`config.mk`:
```
export PLATFORM = asap7
export DESIGN_NAME = gpg_spi_seq
export DESIGN_NICKNAME = d
export VERILOG_FILES = /design/src/rtl/gpg_spi_pkg.sv /design/src/rtl/gpg_spi_clkdiv.sv /design/src/rtl/gpg_spi_seq.sv
export SDC_FILE = /design/constraint.sdc
export NUM_CORES = 1
export LEC_CHECK = 0
export CORE_AREA = 1 1 17.2 17.4
export CORNER = BC
export CTS_CLUSTER_SIZE = 30
export DETAILED_ROUTE_END_ITERATION = 8
export DIE_AREA = 0 0 18.2 18.4
export DONT_BUFFER_PORTS = 1
export PLACE_DENSITY = 0.6
export REMOVE_ABC_BUFFERS = 1
export SYNTH_ARGS = -nofsm -noshare
export SYNTH_HDL_FRONTEND = slang
export SYNTH_HIERARCHICAL = 1
export SYNTH_MINIMUM_KEEP_SIZE = 0
export SYNTH_SLANG_ARGS = --single-unit
export TNS_END_PERCENT = 100
```
`constraint.sdc`:
```
# times in ps, capacitances in fF
create_clock -name clk -period 455 [get_ports clk]
set_input_delay 68.25 -clock clk [delete_from_list [all_inputs] [get_ports clk]]
set_output_delay 68.25 -clock clk [all_outputs]
set_load 1 [all_outputs]
```
`src/rtl/gpg_spi_pkg.sv`:
```
// Shared types and GoPiGo3 constants for the SPI command sequencer.
// The sequencer states are listed in order; leds shows them one-hot in this order.
package gpg_spi_pkg;

    typedef enum logic [2:0] {
        ST_STARTUP = 3'd0,
        ST_IDLE    = 3'd1,
        ST_SETUP   = 3'd2,
        ST_SEND    = 3'd3,
        ST_ACK     = 3'd4,
        ST_XFER    = 3'd5,
        ST_HOLD    = 3'd6
    } seq_state_e;

    localparam logic [7:0] GPG_ADDR     = 8'h08;
    localparam logic [7:0] MSG_SET_LED  = 8'h06;
    localparam logic [7:0] LED_EYE_BOTH = 8'h03;

    function automatic logic [7:0] state_onehot(input seq_state_e s);
        logic [7:0] r;
        r    = 8'h00;
        r[s] = 1'b1;
        return r;
    endfunction

endpackage

```
`src/rtl/gpg_spi_clkdiv.sv`:
```
// Bit-rate enable generator for the byte-level SPI master plus the busy filter
// that lets a falling busy_spi count only on an enable cycle.
module gpg_spi_clkdiv #(
    parameter int CLK_DIV = 12
) (
    input  logic clk,
    input  logic rst,
    input  logic start,
    input  logic busy_spi,
    output logic ena_2clk,
    output logic busy_filt
);

    localparam int CW = $clog2(CLK_DIV);
    localparam logic [CW-1:0] CNT_LAST = CW'(CLK_DIV - 1);

    logic [CW-1:0] cnt_q, cnt_d;
    logic          ena_q, ena_d;
    logic          busy_q, busy_d;

    always_comb begin
        ena_d  = (cnt_q == CNT_LAST);
        cnt_d  = (start || ena_d) ? '0 : cnt_q + CW'(1);
        busy_d = busy_q;
        // Rising busy is taken at once; the master only drops busy in step with the enable.
        if (busy_spi) begin
            busy_d = 1'b1;
        end else if (ena_q) begin
            busy_d = 1'b0;
        end
    end

    always_ff @(posedge clk or posedge rst) begin
        if (rst) begin
            cnt_q  <= '0;
            ena_q  <= 1'b0;
            busy_q <= 1'b1;
        end else begin
            cnt_q  <= cnt_d;
            ena_q  <= ena_d;
            busy_q <= busy_d;
        end
    end

    assign ena_2clk  = ena_q;
    assign busy_filt = busy_q;

endmodule

```
`src/rtl/gpg_spi_seq.sv`:
```
// SPI command sequencer: takes an N-byte message, frames it with SSBar setup/hold
// and feeds it byte by byte to the SPI master. MISO capture is built only with GPG_SPI_SEQ_RX_EN.
module gpg_spi_seq
    import gpg_spi_pkg::*;
#(
    parameter int CLK_DIV      = 12,
    parameter int MAX_BYTES    = 8,
    parameter int LEN_W        = 4,
    parameter int STARTUP_CYC  = 500,
    parameter int SS_SETUP_CYC = 64,
    parameter int SS_HOLD_CYC  = 16,
    parameter int TIMEOUT_CYC  = 4096
) (
    input  logic                   clk,
    input  logic                   rst,
    input  logic                   cmd_valid,
    output logic                   cmd_ready,
    input  logic [LEN_W-1:0]       cmd_len,
    input  logic [8*MAX_BYTES-1:0] cmd_data,
    input  logic                   busy_spi,
    input  logic [7:0]             spi_rx_data,
    output logic                   ena_2clk,
    output logic                   start,
    output logic [7:0]             data_spi,
    output logic                   SSBar,
    output logic                   done,
    output logic                   err,
    output logic [8*MAX_BYTES-1:0] rx_data,
    output logic [7:0]             leds
);

    localparam int IDX_W = (MAX_BYTES > 1) ? $clog2(MAX_BYTES) : 1;
    localparam logic [31:0]      STARTUP_LAST = 32'(STARTUP_CYC - 1);
    localparam logic [31:0]      SETUP_LAST   = 32'(SS_SETUP_CYC - 1);
    localparam logic [31:0]      HOLD_LAST    = 32'(SS_HOLD_CYC - 1);
    localparam logic [31:0]      TIMEOUT_LAST = 32'(TIMEOUT_CYC - 1);
    localparam logic [LEN_W-1:0] LEN_MAX      = LEN_W'(MAX_BYTES);

    // Handshake: a command is taken on a clock edge where cmd_valid and cmd_ready are both high;
    // cmd_ready is high only in IDLE and never in the cycle done is high.

    seq_state_e             state_q, state_d;
    logic [31:0]            cyc_q, cyc_d;
    logic [IDX_W-1:0]       idx_q, idx_d;
    logic [LEN_W-1:0]       len_q, len_d;
    logic [8*MAX_BYTES-1:0] data_q, data_d;
    logic                   tmo_q, tmo_d;
    logic                   err_q, err_d;
    logic                   start_q, start_d;
    logic                   done_q, done_d;
    logic                   ssbar_q, ssbar_d;
    logic                   cmd_ready_q, cmd_ready_d;
    logic [7:0]             data_spi_q, data_spi_d;
    logic [7:0]             leds_q, leds_d;

    logic busy_filt;
    logic start_now;
    logic done_now;
    logic capture;
    logic last_byte;

    gpg_spi_clkdiv #(
        .CLK_DIV (CLK_DIV)
    ) u_clkdiv (
        .clk       (clk),
        .rst       (rst),
        .start     (start_q),
        .busy_spi  (busy_spi),
        .ena_2clk  (ena_2clk),
        .busy_filt (busy_filt)
    );

    assign last_byte = (LEN_W'(idx_q) == len_q - LEN_W'(1));

    always_ff @(posedge clk or posedge rst) begin
        if (rst) begin
            state_q     <= ST_STARTUP;
            cyc_q       <= '0;
            idx_q       <= '0;
            len_q       <= '0;
            data_q      <= '0;
            tmo_q       <= 1'b0;
            err_q       <= 1'b0;
            start_q     <= 1'b0;
            done_q      <= 1'b0;
            ssbar_q     <= 1'b1;
            cmd_ready_q <= 1'b0;
            data_spi_q  <= '0;
            leds_q      <= 8'h01;
        end else begin
            state_q     <= state_d;
            cyc_q       <= cyc_d;
            idx_q       <= idx_d;
            len_q       <= len_d;
            data_q      <= data_d;
            tmo_q       <= tmo_d;
            err_q       <= err_d;
            start_q     <= start_d;
            done_q      <= done_d;
            ssbar_q     <= ssbar_d;
            cmd_ready_q <= cmd_ready_d;
            data_spi_q  <= data_spi_d;
            leds_q      <= leds_d;
        end
    end

    always_comb begin
        state_d   = state_q;
        cyc_d     = cyc_q + 32'd1;
        idx_d     = idx_q;
        len_d     = len_q;
        data_d    = data_q;
        tmo_d     = tmo_q;
        err_d     = err_q;
        start_now = 1'b0;
        done_now  = 1'b0;
        capture   = 1'b0;
        unique case (state_q)
            ST_STARTUP: begin
                if (cyc_q == STARTUP_LAST) begin
                    state_d = ST_IDLE;
                    cyc_d   = '0;
                end
            end
            ST_IDLE: begin
                cyc_d = '0;
                if (cmd_valid && cmd_ready_q) begin
                    len_d  = (cmd_len > LEN_MAX) ? LEN_MAX : cmd_len;
                    data_d = cmd_data;
                    idx_d  = '0;
                    tmo_d  = 1'b0;
                    err_d  = 1'b0;
                    if (cmd_len == '0) begin
                        done_now = 1'b0 | 1'b1;
                    end else begin
                        // The accept cycle counts as the first setup clock, so the first
                        // start lands exactly SS_SETUP_CYC clocks after SSBar falls.
                        state_d = ST_SETUP;
                        cyc_d   = 32'd1;
                    end
                end
            end
            ST_SETUP: begin
                if (cyc_q >= SETUP_LAST) begin
                    state_d = ST_SEND;
                    cyc_d   = '0;
                end
            end
            ST_SEND: begin
                cyc_d = '0;
                if (!busy_filt) begin
                    start_now = 1'b1;
                    state_d   = ST_ACK;
                end
            end
            ST_ACK: begin
                if (busy_filt) begin
                    state_d = ST_XFER;
                    cyc_d   = '0;
                end else if (cyc_q == TIMEOUT_LAST) begin
                    tmo_d   = 1'b1;
                    state_d = ST_HOLD;
                    cyc_d   = '0;
                end
            end
            ST_XFER: begin
                cyc_d = '0;
                if (!busy_filt) begin
                    capture = 1'b1;
                    if (last_byte) begin
                        // Two clocks already passed since busy_spi fell (filter + this decision).
                        state_d = ST_HOLD;
                        cyc_d   = 32'd2;
                    end else begin
                        idx_d   = idx_q + IDX_W'(1);
                        state_d = ST_SEND;
                    end
                end
            end
            ST_HOLD: begin
                if (cyc_q >= HOLD_LAST) begin
                    state_d  = ST_IDLE;
                    cyc_d    = '0;
                    done_now = 1'b1;
                    err_d    = tmo_q;
                end
            end
            default: begin
                state_d = ST_STARTUP;
                cyc_d   = '0;
            end
        endcase
    end

    // Outputs are decoded from the next state so the registered copies line up with state_q.
    always_comb begin
        start_d     = start_now;
        done_d      = done_now;
        cmd_ready_d = (state_d == ST_IDLE) && !done_now;
        ssbar_d     = (state_d == ST_IDLE) || (state_d == ST_STARTUP);
        data_spi_d  = data_spi_q;
        if (state_d == ST_SEND) begin
            data_spi_d = data_d[{idx_d, 3'b000} +: 8];
        end
        leds_d      = state_onehot(state_d);
    end

`ifdef GPG_SPI_SEQ_RX_EN
    logic [8*MAX_BYTES-1:0] rx_q, rx_d;

    always_comb begin
        rx_d = rx_q;
        if (capture) begin
            rx_d[{idx_q, 3'b000} +: 8] = spi_rx_data;
        end
    end

    always_ff @(posedge clk or posedge rst) begin
        if (rst) begin
            rx_q <= '0;
        end else begin
            rx_q <= rx_d;
        end
    end

    assign rx_data = rx_q;
`else
    logic rx_unused;
    assign rx_unused = ^{spi_rx_data, capture};
    assign rx_data   = '0;
`endif

    assign cmd_ready = cmd_ready_q;
    assign start     = start_q;
    assign data_spi  = data_spi_q;
    assign SSBar     = ssbar_q;
    assign done      = done_q;
    assign err       = err_q;
    assign leds      = leds_q;

endmodule
```
`asap7_excerpts/config.mk`:
```
# From asap7/config.mk (excerpt)
# The design's config.mk overrides what is set with ?=.
export DONT_USE_CELLS          = *x1p*_ASAP7* *xp*_ASAP7*
export DONT_USE_CELLS          += SDF* ICG*
export IO_PLACER_H             ?= M4
export IO_PLACER_V             ?= M5
export PLACE_DENSITY ?= 0.60
export MIN_ROUTING_LAYER       ?= M2
export MIN_CLK_ROUTING_LAYER   ?= M4
export MAX_ROUTING_LAYER       ?= M7
```
`asap7_excerpts/tech.lef`:
```
# From asap7/lef/asap7_tech_1x_201209.lef (excerpt)
LAYER M1
  TYPE ROUTING ;
  DIRECTION VERTICAL ;
  PITCH 0.036 ;
  WIDTH 0.018 ;
END M1
LAYER M2
  TYPE ROUTING ;
  DIRECTION HORIZONTAL ;
  WIDTH 0.018 ;
  PITCH 0.045 0.036 ;
END M2
LAYER M3
  TYPE ROUTING ;
  DIRECTION VERTICAL ;
  PITCH 0.036 ;
  WIDTH 0.018 ;
END M3
LAYER M4
  TYPE ROUTING ;
  DIRECTION HORIZONTAL ;
  PITCH 0.048 ;
  WIDTH 0.024 ;
END M4
LAYER M5
  TYPE ROUTING ;
  DIRECTION VERTICAL ;
  PITCH 0.048 ;
  WIDTH 0.024 ;
END M5
LAYER M6
  TYPE ROUTING ;
  DIRECTION HORIZONTAL ;
  PITCH 0.064 ;
  WIDTH 0.032 ;
END M6
LAYER M7
  TYPE ROUTING ;
  DIRECTION VERTICAL ;
  PITCH 0.064 ;
  WIDTH 0.032 ;
  TYPE ROUTING ;
  DIRECTION VERTICAL ;
END M7
# From asap7/lef/asap7sc7p5t_28_R_1x_220121a.lef (excerpt)
SITE asap7sc7p5t
  CLASS CORE ;
  SIZE 0.054 BY 0.270 ;
END asap7sc7p5t
```
`asap7_excerpts/setRC.tcl`:
```
# From asap7/setRC.tcl (excerpt)
# Resistance in kohm and capacitance in fF, per um of wire. Final timing uses extracted values instead.
set_layer_rc -layer M2 -resistance 4.62311E-02 -capacitance 1.84542E-01
set_layer_rc -layer M3 -resistance 3.63251E-02 -capacitance 1.53955E-01
set_layer_rc -layer M4 -resistance 2.03083E-02 -capacitance 1.89434E-01
set_layer_rc -layer M5 -resistance 1.93005E-02 -capacitance 1.71593E-01
set_layer_rc -layer M6 -resistance 1.18619E-02 -capacitance 1.76146E-01
set_layer_rc -layer M7 -resistance 1.25311E-02 -capacitance 1.47030E-01
set_wire_rc -signal -resistance 3.23151E-02 -capacitance 1.73323E-01
set_wire_rc -clock -resistance 5.13971E-02 -capacitance 1.44549E-01
```
`asap7_excerpts/cells.lib`:
```
/* Excerpt of the cell library that the flow read, with its values unchanged. Cells: for some kinds
   of gate, the type with the most total area after synthesis of the first run. Some cells of the
   worst setup path after synthesis of the first run are included. Some of that path's arcs have
   their delay table, with only the index points near the path's slews and loads. The other tables
   are samples, cut to their first index points. Units and nominal conditions, the same in each
   file, are given once. Other cells, attributes and tables are omitted. */
/* asap7/lib/NLDM/asap7sc7p5t_AO_RVT_FF_nldm_211120.lib.gz */
library (asap7sc7p5t_AO_RVT_FF_nldm_211120) {
  delay_model : table_lookup;
  capacitive_load_unit (1,ff);
  leakage_power_unit : "1pW";
  time_unit : "1ps";
  voltage_unit : "1V";
  nom_temperature : 0;
  nom_voltage : 0.77;
  operating_conditions (PVT_0P77V_0C) {
    process : 1;
    temperature : 0;
    voltage : 0.77;
  }
  cell (AO21x1_ASAP7_75t_R) {
    area : 0.08748;
    leakage_power () {
      value : 82.0151;
    }
    pin (Y) {
      direction : output;
      function : "(A1 * A2) + (B)";
    }
    pin (A1) {
      direction : input;
      capacitance : 0.620008;
    }
    pin (A2) {
      direction : input;
      capacitance : 0.634173;
    }
    pin (B) {
      direction : input;
      capacitance : 0.634463;
    }
  }
}
/* asap7/lib/NLDM/asap7sc7p5t_INVBUF_RVT_FF_nldm_220122.lib.gz */
library (asap7sc7p5t_INVBUF_RVT_FF_nldm_211120) {
  lu_table_template (delay_template_7x7_x1) {
    variable_1 : input_net_transition;
    variable_2 : total_output_net_capacitance;
  }
  cell (BUFx2_ASAP7_75t_R) {
    area : 0.0729;
    leakage_power () {
      value : 86.9786;
    }
    pin (Y) {
      direction : output;
      function : "A";
    }
    pin (A) {
      direction : input;
      capacitance : 0.577042;
    }
  }
  cell (BUFx3_ASAP7_75t_R) {
    area : 0.08748;
    pin (Y) {
      direction : output;
      function : "A";
      timing () {
        related_pin : "A";
        timing_sense : positive_unate;
        timing_type : combinational;
        cell_fall (delay_template_7x7_x1) {
          index_1 ("5, 10, 20");
          index_2 ("2.88, 5.76, 11.52");
          values ( \
            "13.7857, 16.5021, 21.2998", \
            "15.4008, 18.1104, 22.91", \
            "18.4813, 21.196, 26.0084" \
          );
        }
      }
    }
    pin (A) {
      direction : input;
      capacitance : 0.693513;
    }
  }
}
/* asap7/lib/NLDM/asap7sc7p5t_SIMPLE_RVT_FF_nldm_211120.lib.gz */
library (asap7sc7p5t_SIMPLE_RVT_FF_nldm_250407) {
  lu_table_template (delay_template_7x7) {
    variable_1 : input_net_transition;
    variable_2 : total_output_net_capacitance;
  }
  cell (AND2x4_ASAP7_75t_R) {
    area : 0.1458;
    pin (Y) {
      direction : output;
      function : "(A * B)";
      timing () {
        related_pin : "B";
        timing_sense : positive_unate;
        timing_type : combinational;
        cell_rise (delay_template_7x7) {
          index_1 ("5, 10, 20");
          index_2 ("2.88, 5.76, 11.52");
          values ( \
            "14.0492, 16.5452, 20.8609", \
            "15.5063, 17.9984, 22.314", \
            "18.0845, 20.5913, 24.9055" \
          );
        }
      }
    }
    pin (A) {
      direction : input;
      capacitance : 1.12829;
    }
    pin (B) {
      direction : input;
      capacitance : 1.0873;
    }
  }
  cell (OR5x1_ASAP7_75t_R) {
    area : 0.11664;
    pin (Y) {
      direction : output;
      function : "(A) + (B) + (C) + (D) + (E)";
      timing () {
        related_pin : "A";
        timing_sense : positive_unate;
        timing_type : combinational;
        cell_fall (delay_template_7x7) {
          index_1 ("20, 40, 80");
          index_2 ("0.72, 1.44, 2.88");
          values ( \
            "28.3299, 31.511, 36.6507", \
            "33.325, 36.5633, 41.723", \
            "40.8286, 43.9722, 49.1674" \
          );
        }
      }
    }
    pin (A) {
      direction : input;
      capacitance : 0.56734;
    }
    pin (B) {
      direction : input;
      capacitance : 0.522478;
    }
    pin (C) {
      direction : input;
      capacitance : 0.520474;
    }
    pin (D) {
      direction : input;
      capacitance : 0.52088;
    }
    pin (E) {
      direction : input;
      capacitance : 0.561649;
    }
  }
  cell (XOR2x2_ASAP7_75t_R) {
    area : 0.16038;
    pin (Y) {
      direction : output;
      function : "(A * !B) + (!A * B)";
      timing () {
        related_pin : "B";
        timing_sense : non_unate;
        timing_type : combinational;
        cell_rise (delay_template_7x7) {
          index_1 ("5, 10, 20, 40");
          index_2 ("1.44, 2.88, 5.76");
          values ( \
            "23.7563, 26.3745, 30.8549", \
            "25.3921, 28.0178, 32.4869", \
            "28.3523, 30.9757, 35.4471", \
            "32.7811, 35.3928, 39.8584" \
          );
        }
      }
    }
    pin (A) {
      direction : input;
      capacitance : 0.995826;
    }
    pin (B) {
      direction : input;
      capacitance : 1.08174;
    }
  }
}
/* asap7/lib/NLDM/asap7sc7p5t_SEQ_RVT_FF_nldm_220123.lib */
library (asap7sc7p5t_SEQ_RVT_FF_nldm_220123) {
  lu_table_template (delay_template_7x7) {
    variable_1 : input_net_transition;
    variable_2 : total_output_net_capacitance;
  }
  power_lut_template (passive_power_template_7x1) {
    variable_1 : input_transition_time;
  }
  cell (DFFASRHQNx1_ASAP7_75t_R) {
    area : 0.37908;
    leakage_power () {
      value : 190.671;
    }
    pin (QN) {
      direction : output;
      function : "IQN";
      timing () {
        related_pin : "CLK";
        timing_sense : non_unate;
        timing_type : rising_edge;
        cell_fall (delay_template_7x7) {
          index_1 ("5, 10");
          index_2 ("1.44, 2.88, 5.76, 11.52");
          values ( \
            "40.4407, 46.7566, 56.3899, 71.9257", \
            "41.9779, 48.2945, 57.9249, 73.4601" \
          );
        }
      }
    }
    pin (CLK) {
      direction : input;
      capacitance : 0.503152;
      internal_power () {
        when : "(!D * !RESETN * !SETN * !QN)";
        rise_power (passive_power_template_7x1) {
          index_1 ("5, 10, 20");
          values ( \
            "0.3345, 0.32966, 0.324972" \
          );
        }
      }
    }
    pin (D) {
      direction : input;
      capacitance : 0.623429;
    }
    pin (RESETN) {
      direction : input;
      capacitance : 0.802909;
    }
    pin (SETN) {
      direction : input;
      capacitance : 1.16446;
    }
    ff (IQN,IQNN) {
      clear : "!SETN";
      clocked_on : "CLK";
      next_state : "!D";
      preset : "!RESETN";
    }
  }
}
```
### After elaboration in Yosys (flattened, before gate mapping)

Index checks and enable logic that the tools add are counted.

| word-level totals | value |
|---|---|
| input bits | 80 |
| word-level logic and storage cells | 102 |
| output and inout bits | 86 |
| register bits after elaboration | 134 |

| cells by class | value |
|---|---|
| shift operators | 1 |
| reductions and logical operators | 15 |
| equal/unequal tests | 16 |
| order comparisons | 5 |
| mux-type cells | 45 |
| add/subtract/negate cells | 4 |

Operators with widths:

| kind | number |
|---|---|
| one-hot mux 32 bit (6 select lines) | 1 |
| two-way mux 32 bit | 5 |
| two-way mux 64 bit | 2 |
| variable part select 64 x 7 -> 8 bit | 1 |
| two-way mux 3 bit | 13 |
| adder 32 x 1 -> 32 bit, second input constant | 1 |
| equality test 32 x 12 -> 1 bit, second input constant | 1 |
| equality test 32 x 9 -> 1 bit, second input constant | 1 |
| >= comparator 32 x 4 -> 1 bit, second input constant | 1 |
| >= comparator 32 x 6 -> 1 bit, second input constant | 1 |
| one-hot mux 3 bit (7 select lines) | 1 |
| two-way mux 1 bit | 14 |
| equality test 3 x 2 -> 1 bit, second input constant | 3 |
| equality test 3 bit, second input constant | 3 |
| two-way mux 4 bit | 2 |
| != test 2 bit, second input constant | 4 |
| equality test 3 x 1 -> 1 bit, second input constant | 2 |
| zero test 3 bit | 2 |
| one-hot mux 1 bit (2 select lines) | 3 |
| one-hot mux 3 bit (2 select lines) | 1 |
| nonzero test 2 bit | 3 |
| adder 4 x 1 -> 4 bit, second input constant | 1 |
| equality test 3 x 4 -> 1 bit | 1 |
| equality test 4 bit, second input constant | 1 |
| 14 further kinds | 18 |

### Logic depth before layout (Yosys ltp)

Gate-level depths: netlist of the first run.

| logic depth | value |
|---|---|
| word-level depth | 9 |
| depth in mapped cells | 13 |
| gate-level depth less buffers | 10 |

### By module

The synthesis of the first run kept the hierarchy.

By module, submodules not included:

| module | times used | cells an instance | seq. area each (µm²) | area each (µm²) |
|---|---|---|---|---|
| gpg_spi_seq | 1 | 710 | 48.143 | 99.086 |
| gpg_spi_clkdiv | 1 | 24 | 2.274 | 3.776 |

### Worst setup path after synthesis of the first run

OpenSTA, ideal clock, no wires.

| timing path | value |
|---|---|
| path kind | register to register |
| start | register cyc_q[0] |
| end | register cyc_q[31] |
| data required time | 440.4 ps |
| stages on the path, launching flop included | 11 |
| period minus slack after synthesis | 373.9 ps |
| setup time | 14.6 ps |
| path slack | 81.1 ps |
| arrival | 359.3 ps |
| buffers on the path | 1 |
| cells stage by stage | DFFASRHQNx1 > OR5x1 > BUFx3 > OR4x1 > OR4x1 > OR4x1 > OR3x1 > OR4x1 > OR4x1 > XOR2x2 > AND2x4 |

| between the ends | value |
|---|---|
| longest elaborated chain between the ends | 4 |
| elaborated cells between the ends (all ways) | 11 |
| classes of those cells | add/sub: 1; order compare: 2; eq/ne: 2; mux: 6 |

RTL lines:

| what | line | source |
|---|---|---|
| start: declaration | gpg_spi_seq.sv:43 | `logic [31:0] cyc_q, cyc_d;` |
| start signal: assignment | gpg_spi_seq.sv:92 | `cyc_q <= cyc_d;` |
| adder 32 x 1 -> 32 bit or equality test 32 x 12 -> 1 bit (tied branches) | gpg_spi_seq.sv:109, gpg_spi_seq.sv:160 |  |
| two-way mux 32 bit | gpg_spi_seq.sv:160 | `end else if (cyc_q == TIMEOUT_LAST) begin` |
| two-way mux 32 bit | gpg_spi_seq.sv:157 | `if (busy_filt) begin` |
| one-hot mux 32 bit (6 select lines) * | gpg_spi_seq.sv:118 | `unique case (state_q)` |
| via cyc_d[31] | gpg_spi_seq.sv:43 |  |

Mark *: on every way through the listed nets, which the timed path passes. The rest lies on a longest branch.
A chain may end at the register's enable or synchronous reset.

### Final worst setup path of the first run

Ends and elaborated chain as after synthesis.

### The excerpt's cells in the synthesized netlist of the first run

Instances and area:

| cell | number | area of all instances (µm²) |
|---|---|---|
| DFFASRHQNx1 | 133 | 50.418 |
| BUFx2 | 98 | 7.144 |
| AO21x1 | 70 | 6.124 |
| XOR2x2 | 8 | 1.283 |
| OR5x1 | 5 | 0.583 |
| AND2x4 | 1 | 0.146 |
| BUFx3 | 1 | 0.087 |
| other types (25) | 418 | 37.077 |
| total | 734 | 102.862 |

### Slew, load and delay along the worst setup path after synthesis of the first run

OpenSTA, ideal clock, no wires.

| launch | value |
|---|---|
| path kind | register to register |
| launch clock arrival | 0.0 ps |

Arcs:

| cell | pins | transitions | input transition (ps) | load capacitance (fF) | cell delay (ps) | output arrival (ps) |
|---|---|---|---|---|---|---|
| DFFASRHQNx1 | CLK to QN | rise to fall | 0.0 | 5.10 | 52.6 | 52.6 |
| OR5x1 | A to Y | fall to fall | 37.3 | 0.69 | 32.5 | 85.2 |
| BUFx3 | A to Y | fall to fall | 11.5 | 5.83 | 18.6 | 103.8 |
| OR4x1 | C to Y | fall to fall | 12.9 | 4.59 | 38.7 | 142.5 |
| OR4x1 | C to Y | fall to fall | 28.9 | 2.88 | 36.7 | 179.2 |
| OR4x1 | D to Y | fall to fall | 21.0 | 2.90 | 35.5 | 214.7 |
| OR3x1 | C to Y | fall to fall | 21.1 | 4.03 | 32.3 | 247.0 |
| OR4x1 | D to Y | fall to fall | 24.6 | 4.50 | 40.4 | 287.4 |
| OR4x1 | D to Y | fall to fall | 28.7 | 1.71 | 32.6 | 320.0 |
| XOR2x2 | B to Y | fall to rise | 15.5 | 1.09 | 26.4 | 346.3 |
| AND2x4 | B to Y | rise to rise | 8.0 | 0.62 | 13.0 | 359.3 |

| at the end point | value |
|---|---|
| arrival | 359.3 ps |
| data required time | 440.4 ps |
| path slack | 81.1 ps |

==> results of run 1 <==
==> kinds of logic after synthesis <==
family | count (synthesis) | share of synthesized area (%)
compound gates | 164 | 16.8
xor+xnor | 11 | 1.72
buf+inv | 170 | 10.0
flops | 133 | 49.0
other cells | 3 | 0.128
simple gates | 253 | 22.3
==> power by group through the flow <==
| stage | logic (mW) | clock network (mW) | registers, mW |
|---|---|---|---|
| 6_report | 0.747 | 0.453 | 0.717 |
| 5_1_grt | 0.789 | 0.474 | 0.724 |
| 4_1_cts | 0.751 | 0.459 | 0.717 |
| 3_5_place_dp | 0.748 | 0 | 0.725 |
| 3_3_place_gp | 0.746 | 0 | 0.724 |
| 2_1_floorplan | 0.677 | 0 | 0.719 |
==> cell type report <==
| class | count | area, sq um | area share [%] |
|---|---|---|---|
| well taps | 120 | 3.50 | 3.08 |
| multi-input cells | 428 | 42.0 | 37.0 |
| tie cells | 198 | 8.66 | 7.63 |
| clock buffers | 19 | 3.83 | 3.38 |
| repair buffers | 9 | 0.889 | 0.783 |
| inverters | 71 | 3.13 | 2.76 |
| clock inverters | 13 | 1.15 | 1.01 |
| flip-flops and latches | 133 | 50.4 | 44.4 |
==> sequential cells by signal (all words and copies together), names as in the netlist <==
name	cells
start	1
data_spi	8
tmo_q	1
err	1
state_q	3
idx_q	3
done	1
u_clkdiv/busy_filt	1
u_clkdiv/cnt_q	4
leds	7
cyc_q	32
u_clkdiv/ena_2clk	1
SSBar	1
len_q	4
cmd_ready	1
data_q	64
==> layer usage <==
metal | GRT usage [%] | wire [microns] | up-vias
M6 | 0 | 0 | 0
M3 | 12.2 | 844 | 378
M7 | 0 | 0 | -
M1 | - | - | 2456
M2 | 16.4 | 743 | 3575
M5 | 3.19 | 120 | 0
M4 | 3.36 | 220 | 114
==> synthesized netlist by cell type <==
master	count	share of area, %
TIELOx1	1	0.043
AO32x1	3	0.34
TIEHIx1	2	0.085
NOR3x1	1	0.16
AND2x2	17	1.4
AND5x1	1	0.11
DFFASRHQNx1	133	49
BUFx3	1	0.085
OR2x2	9	0.77
AO21x1	70	6.0
OR4x1	17	1.7
AND4x1	10	0.99
OA22x2	2	0.28
OR5x1	5	0.57
NAND2x1	57	4.8
NOR2x1	68	5.8
OA33x2	1	0.14
XOR2x2	8	1.2
AOI21x1	5	0.57
OA21x2	8	0.79
AO221x1	1	0.14
AOI211x1	1	0.17
OR3x1	25	2.1
AND3x1	41	3.5
NOR2x2	1	0.14
BUFx2	98	6.9
INVx1	71	3.0
AND2x4	1	0.14
AOI221x1	2	0.40
XNOR2x2	3	0.47
OAI21x1	26	2.9
OA211x2	45	5.1
==> worst paths after layout <==
check | slack [ps] | endpoint | start | cells past startpoint
worst max-delay path | 57 | cyc_q[31]$_DFF_PP0_ | cyc_q[0]$_DFF_PP0_ | 9
worst min-delay path | 6 | u_clkdiv/busy_filt$_DFFE_PP1P_ | busy_spi | 1
worst max register to register | 57 | cyc_q[31]$_DFF_PP0_ | cyc_q[0]$_DFF_PP0_ | 9
worst min register to register | 38 | data_q[31]$_DFF_PP0_ | data_q[31]$_DFF_PP0_ | 1
max in group asynchronous | 260 | cyc_q[28]$_DFF_PP0_ | rst | 2
min in group asynchronous | 6 | leds[6]$_DFF_PP0_ | rst | 1
==> run metrics, run 1 <==
outcome finished, violations left; violations in the final reports max-slew violations; power share of the sequential group 37.4%; time the worst path needs with I/O delays and setup roughly 400 ps; worst hold slack 5.56 ps; quantity of I/O buffers inserted on ports 0; worst setup slack before clock tree synthesis slightly above 60 ps; Seq cells post-synth roughly 130; Required @ worst endpoint just over 500 ps; row count 60; CTS resizes 0; Post-Route Utilization 43.4%; clock slew seen by the registers of the worst setup and hold paths between 10 and 15 ps; Min-Delay Path Class in2reg; switching portion of total power between 30% and 40%; Die X-Extent around 18 microns; # DRC 0; Syn Inst Count roughly 730; share of the yosys chip area belonging to registers between 40% and 50%; kind of cell with the highest combined delay on the critical path simple AND/OR/NAND/NOR gates; Max Root-Sink Buffers 2; Vias ~6,500; count of filler cells inserted in the layout approximately 1,400; cell with the biggest individual delay on the critical path DFFASRHQNx1; sum of internal, switching and leakage power between 1.5 and 2 mW; final setup violating endpoints 0; cell area reported after detailed placement 109 sq um; critical path fanouts, max 8; post-DR wirelength/cell ~1.9 microns; number of clock sinks approximately 130; max incr delay on CP a little under 60 ps; non-filler instance count after layout 991; Logic pwr share between 30% and 40%; Final Hold Viols 0; total placed cells including tap cells around 960; most frequent CP cell OR4x1; setup repair after global routing missed its margin no; number of hold buffers added after cts 1; Internal 1.22 mW; Post-Route Setup TNS 0 ps; cells along the critical path OR5x1 > OR4x1 > OR4x1 > OR4x1 > OR3x1 > OR4x1 > OR4x1 > XOR2x2 > AND2x4; last weighted congestion value of the routability-driven placer roughly 0.54; worst clock skew approximately 4.5 ps; TritonCTS clock tree done; total wire length after detailed routing 1930 microns; IR drop worst, VDD between 5000 and 6000 uV; nature of the critical path endpoint flip-flop; Crit path buffers/inverters 0; number of setup buffers added after CTS 0; Pre-Repair DR Iteration Count 4; max-slew violations 36; core area around 260 sq um; sort of element at the start of the critical path flip-flop; n_diodes 0; static power due to leakage around 50 nW; clock latency reported for the late side of the worst-skew pair 63 ps; post-route standard cell area excluding fillers 114 sq um; total power divided by cell area 16,900 nW/um^2; minimum setup slack in the final design roughly 57 ps; Die Ht approximately 18 microns; largest net degree at the start of global routing 84; number of H-tree levels 4; GRT Overall Usage between 7 and 8%; vias per cell about 6.6; Yosys warning count 33; overall overflow remaining after global route 0; Num CTS Buffers 17; wire length of the first global-routing pass 3050 microns; most frequent cells in the layout DFFASRHQNx1 (133), TIEHIx1 (133), INVx1 (70), AO21x1 (70), NOR2x1 (68); power share of the clock group a little under a quarter; HPWL after detailed placement 1390 microns; Slew headroom -12.9%; starting density of the core a little under 40%; critical path type reg2reg; post-synthesis instance area just over 100 sq um; number of top-level pins approximately 170; post-synthesis to final-layout area growth 10.4%; number of global-route vias before repair approximately 6,000; NetSw approximately 690 uW; pin slew with the least headroom to its limit ~360 ps; number of violations reported at the end of detailed-routing iteration 0 169; fraction of layout cells with a size suffix above 1 about 16%; maximum operating frequency between 2000 and 3000 MHz; syn avg cell area around 0.14 sq um; Arr. time, crit path between 400 and 500 ps; number of nets in the final layout approximately 940; DIE AREA 335 sq um; Routed Antenna Nets 0; total of max-cap violations 0; Root Driver BUFx4; part of the cycle the worst path needs 87.4%; number of distinct library cell variants in the gate-level netlist after synthesis 32
No activity file was read; power rests on OpenSTA's default activity.
==> run 2, diff against run 1 <==
- BUFFER_PORTS_ARGS: not set -> -buffer_cell BUFx2_ASAP7_75t_R
- CORE_AREA: 1 1 17.2 17.4 -> 1 1 17.6 17.8
- DIE_AREA: 0 0 18.2 18.4 -> 0 0 18.6 18.8
- DONT_BUFFER_PORTS: 1 -> not set
- PLACE_DENSITY: 0.6 -> 0.66
- SYNTH_HIERARCHICAL: 1 -> not set
- SYNTH_MINIMUM_KEEP_SIZE: 0 -> not set
==> run 2 against run 1 <==
Net effect:
- the run now ends clean
- final cell count up 14%
- hold slack better by 12 ps
- via count increased by 15%
- register-to-register slack better by 28 ps
- core utilization rose by 2.8 points
- power is 0.89% higher
- sequential share of layout area decreased by 4.3 points
- global-route usage rose by 0.42 points
- critical path depth is the same
- highest routed layer unchanged
==> run metrics, run 2 <==
Internal 1.25 mW (was 1.22 mW); switching portion of total power 35.2% (was 36.2%); Final Hold Viols 0 (unchanged); Vias 7,504 (was 6,523); DIE AREA 350 sq um (was 335 sq um); cell with the biggest individual delay on the critical path DFFASRHQNx1 (unchanged); number of violations reported at the end of detailed-routing iteration 0 174 (was 169); minimum setup slack in the final design 84.8 ps (was 57.2 ps); core area 272 sq um (was 262 sq um); Arr. time, crit path 418 ps (was 446 ps); worst setup slack before clock tree synthesis 89.1 ps (was 61.0 ps); power share of the clock group 24.0% (was 23.6%); n_diodes 0 (unchanged); min-delay src busy_spi (unchanged); time the worst path needs with I/O delays and setup 370 ps (was 398 ps); number of hold buffers added after cts 0 (was 1); Slew headroom 43.3% (was -12.9%); Num CTS Buffers 17 (unchanged); clock latency reported for the late side of the worst-skew pair 63 ps (about the same); worst clock skew 4.49 ps (was 4.54 ps); number of distinct library cell variants in the gate-level netlist after synthesis 39 (was 32); Root Driver BUFx4 (unchanged); NetSw 680 uW (was 694 uW); number of global-route vias before repair 6,885 (was 6,092); total power divided by cell area 15,400 nW/um^2 (was 16,900 nW/um^2); critical path fanouts, max 8 (unchanged); fraction of layout cells with a size suffix above 1 23.3% (was 15.8%); Pre-Repair DR Iteration Count 4 (unchanged); starting density of the core 39.8% (was 39.3%); Routed M4 length 196 microns (was 220 microns); sort of element at the start of the critical path flip-flop (unchanged); top cells by area, synth DFFASRHQNx1 (47%), AO21x1 (7.3%), BUFx2 (7.1%) (was DFFASRHQNx1 (49%), BUFx2 (6.9%), AO21x1 (6.0%)); number of nets in the final layout 1,080 (was 938); Largest Register data_q (unchanged); pin slew with the least headroom to its limit 181 ps (was 361 ps); clock slew seen by the registers of the worst setup and hold paths 12 ps (was 13 ps); GRT Overall Usage 7.45% (was 7.03%); most frequent cells in the layout DFFASRHQNx1 (133), TIEHIx1 (133), INVx1 (103), BUFx2 (92), AO21x1 (91) (was DFFASRHQNx1 (133), TIEHIx1 (133), INVx1 (70), AO21x1 (70), NOR2x1 (68)); Die Ht 18.8 microns (was 18.4 microns); sum of internal, switching and leakage power 1.93 mW (was 1.92 mW); max incr delay on CP 57 ps (was 58 ps); IR drop worst, VDD 5570 uV (was 5630 uV); Worst Reg2Reg Path Length in Cells 9 (unchanged); top_reg_cell synth DFFASRHQNx1 (unchanged); max-slew violations 0 (was 36); maximum operating frequency 2700 MHz (was 2510 MHz); dominant cell type by area after synthesis DFFASRHQNx1 (unchanged); Seq cells post-synth 133 (unchanged); final setup violating endpoints 0 (unchanged); cells along the critical path OR4x2 > OR4x2 > OR4x2 > OR4x2 > OR3x2 > OR3x2 > OR3x1 > XOR2x2 > AND2x4 (was OR5x1 > OR4x1 > OR4x1 > OR4x1 > OR3x1 > OR4x1 > OR4x1 > XOR2x2 > AND2x4); last weighted congestion value of the routability-driven placer 0.563 (was 0.543); TritonCTS clock tree done (unchanged); post-synthesis instance area 108 sq um (was 103 sq um); largest net degree at the start of global routing 74 (was 84); Syn Inst Count 793 (was 734); setup repair after global routing missed its margin no (unchanged); static power due to leakage 59.4 nW (was 50.7 nW); power share of the sequential group 36.1% (was 37.4%); wire length of the first global-routing pass 3380 microns (was 3050 microns); Required @ worst endpoint 503 ps (about the same); Cells on Worst Hold Path 2 (was 1); number of setup buffers added after CTS 0 (unchanged); part of the cycle the worst path needs 81.4% (was 87.4%); # DRC 0 (unchanged); share of the yosys chip area belonging to registers 46.5% (was 49.0%); HPWL after detailed placement 1540 microns (was 1390 microns); nature of the critical path endpoint flip-flop (unchanged); WL M3 1010 microns (was 844 microns); overall overflow remaining after global route 0 (unchanged); Max Used Layer M5 (unchanged); total wire length after detailed routing 2160 microns (was 1930 microns); Routed Antenna Nets 0 (unchanged); number of H-tree levels 4 (unchanged); cell area reported after detailed placement 120 sq um (was 109 sq um); number of clock sinks 133 (unchanged); most frequent cells after synthesis DFFASRHQNx1 (133), BUFx2 (106), INVx1 (104), AO21x1 (91), NOR2x1 (68) (was DFFASRHQNx1 (133), BUFx2 (98), INVx1 (71), AO21x1 (70), NOR2x1 (68)); row count 61 (was 60); outcome completed (was finished, violations left); Register-to-Register Setup Slack 85 ps (was 57 ps); portion of synthesized cell area occupied by the leading cell type 46.5% (was 49.0%); number of top-level pins 166 (unchanged); vias per cell 6.62 (was 6.58); wire length the detailed router placed on M2 847 microns (was 743 microns); Die X-Extent 18.6 microns (was 18.2 microns); post-route standard cell area excluding fillers 126 sq um (was 114 sq um); Max Root-Sink Buffers 2 (unchanged); startpoint of the lowest-slack register-to-register path cyc_q[0]$_DFF_PP0_ (unchanged); end point of the most critical hold path u_clkdiv.busy_filt$_DFFE_PP1P_ (was u_clkdiv/busy_filt$_DFFE_PP1P_); fraction of synthesis flops using an asynchronous set or reset pin 100% (unchanged); leading cell type by number of instances after synthesis DFFASRHQNx1 (unchanged); quantity of I/O buffers inserted on ports 92 (was 0); total of max-cap violations 0 (unchanged); count of filler cells inserted in the layout 1,422 (was 1,380); post-synthesis to final-layout area growth 16.0% (was 10.4%); syn avg cell area 0.137 sq um (was 0.140 sq um); Yosys warning count 1 (was 33); critical path type reg2reg (unchanged); endpoint of the worst-slack reg-to-reg timing path cyc_q[31]$_DFF_PP0_ (unchanged); CTS resizes 0 (unchanged); Min-Delay Path Class in2reg (unchanged); most frequent CP cell OR4x2 (was OR4x1); max reg flops 64 (unchanged); Logic pwr share 39.9% (was 39.0%); post-DR wirelength/cell 1.91 microns (was 1.95 microns)
==> run 2: cell types whose count changed after synthesis, sizes merged, moves of 7 or more <==
cell,previous run,this run
AOI21,5,12
INV,71,105
AO21,70,91
OA221,0,8
AND4,10,47
BUF,99,106
NAND2,57,32
OA211,45,19
OAI21,26,14
OA33,1,8
==> run 2: routing by layer <==
layer  vias up  global-route usage, %
M5           0                   2.71
M1        2839                      -
M7           -                      0
M2        4102                   17.9
M3         452                   14.1
M6           0                      0
M4         111                   2.21
==> run 2: cell type report <==
class                           count  area, sq um  share of cell area, %
Clock buffer                       20         4.07                   3.24
Clock inverter                     11         1.46                   1.16
Inverter                          105         4.65                   3.70
Multi-Input combinational cell    447         45.5                   36.2
Sequential cell                   133         50.4                   40.1
Tap cell                          122         3.56                   2.83
Tie cell                          198         8.66                   6.89
Timing Repair Buffer               98         7.35                   5.85
==> run 2: through the flow <==
step                hold slack [ps]  utilization [%]  instances  TNS (ps)
global route                   15.2             46.2       1134         0
CTS                            15.7             46.2       1134         0
global placement               38.1             44.1       1103         0
floorplan                      36.9                -        883     -4439
detailed placement             39.6             44.1       1103         0
finish                         17.9             46.2       1134         0
==> run 2: power groups by stage <==
stage	sequential [mW]	clock [mW]	combinational (mW)
6_report	0.698	0.464	0.772
5_1_grt	0.706	0.483	0.812
4_1_cts	0.698	0.470	0.774
3_5_place_dp	0.707	0	0.771
3_3_place_gp	0.705	0	0.763
2_1_floorplan	0.699	0	0.661
==> run 2: cells by family (layout without fill, tap and decap cells) <==
kind of cell              count (synthesis)  after routing  share of synthesized area (%)
xor gates and xnor gates                 10             10                           1.48
DFF                                     133            133                           46.5
other                                     2            198                         0.0807
AOI/OAI and AO/OA                       167            167                           17.0
and+or+nand+nor                         270            270                           23.5
buffers and inverters                   211            234                           11.4
==> run 2: worst max-delay path by stage <==
stage,from,endpoint
3_3_place_gp,cyc_q[0]$_DFF_PP0_,cyc_q[31]$_DFF_PP0_
2_1_floorplan,state_q[1]$_DFF_PP0_,data_spi[0]$_DFFE_PP0P_
3_5_place_dp,cyc_q[0]$_DFF_PP0_,cyc_q[31]$_DFF_PP0_
5_1_grt,cyc_q[0]$_DFF_PP0_,cyc_q[31]$_DFF_PP0_
6_report,cyc_q[0]$_DFF_PP0_,cyc_q[31]$_DFF_PP0_
4_1_cts,cyc_q[0]$_DFF_PP0_,cyc_q[31]$_DFF_PP0_
==> run 2: critical path, delay by kind of cell (launching register included) <==
family / cells / cell delay [ps]
XOR/XNOR: 1 / 27
flip-flops: 1 / 57
AND/OR/NAND/NOR: 8 / 269
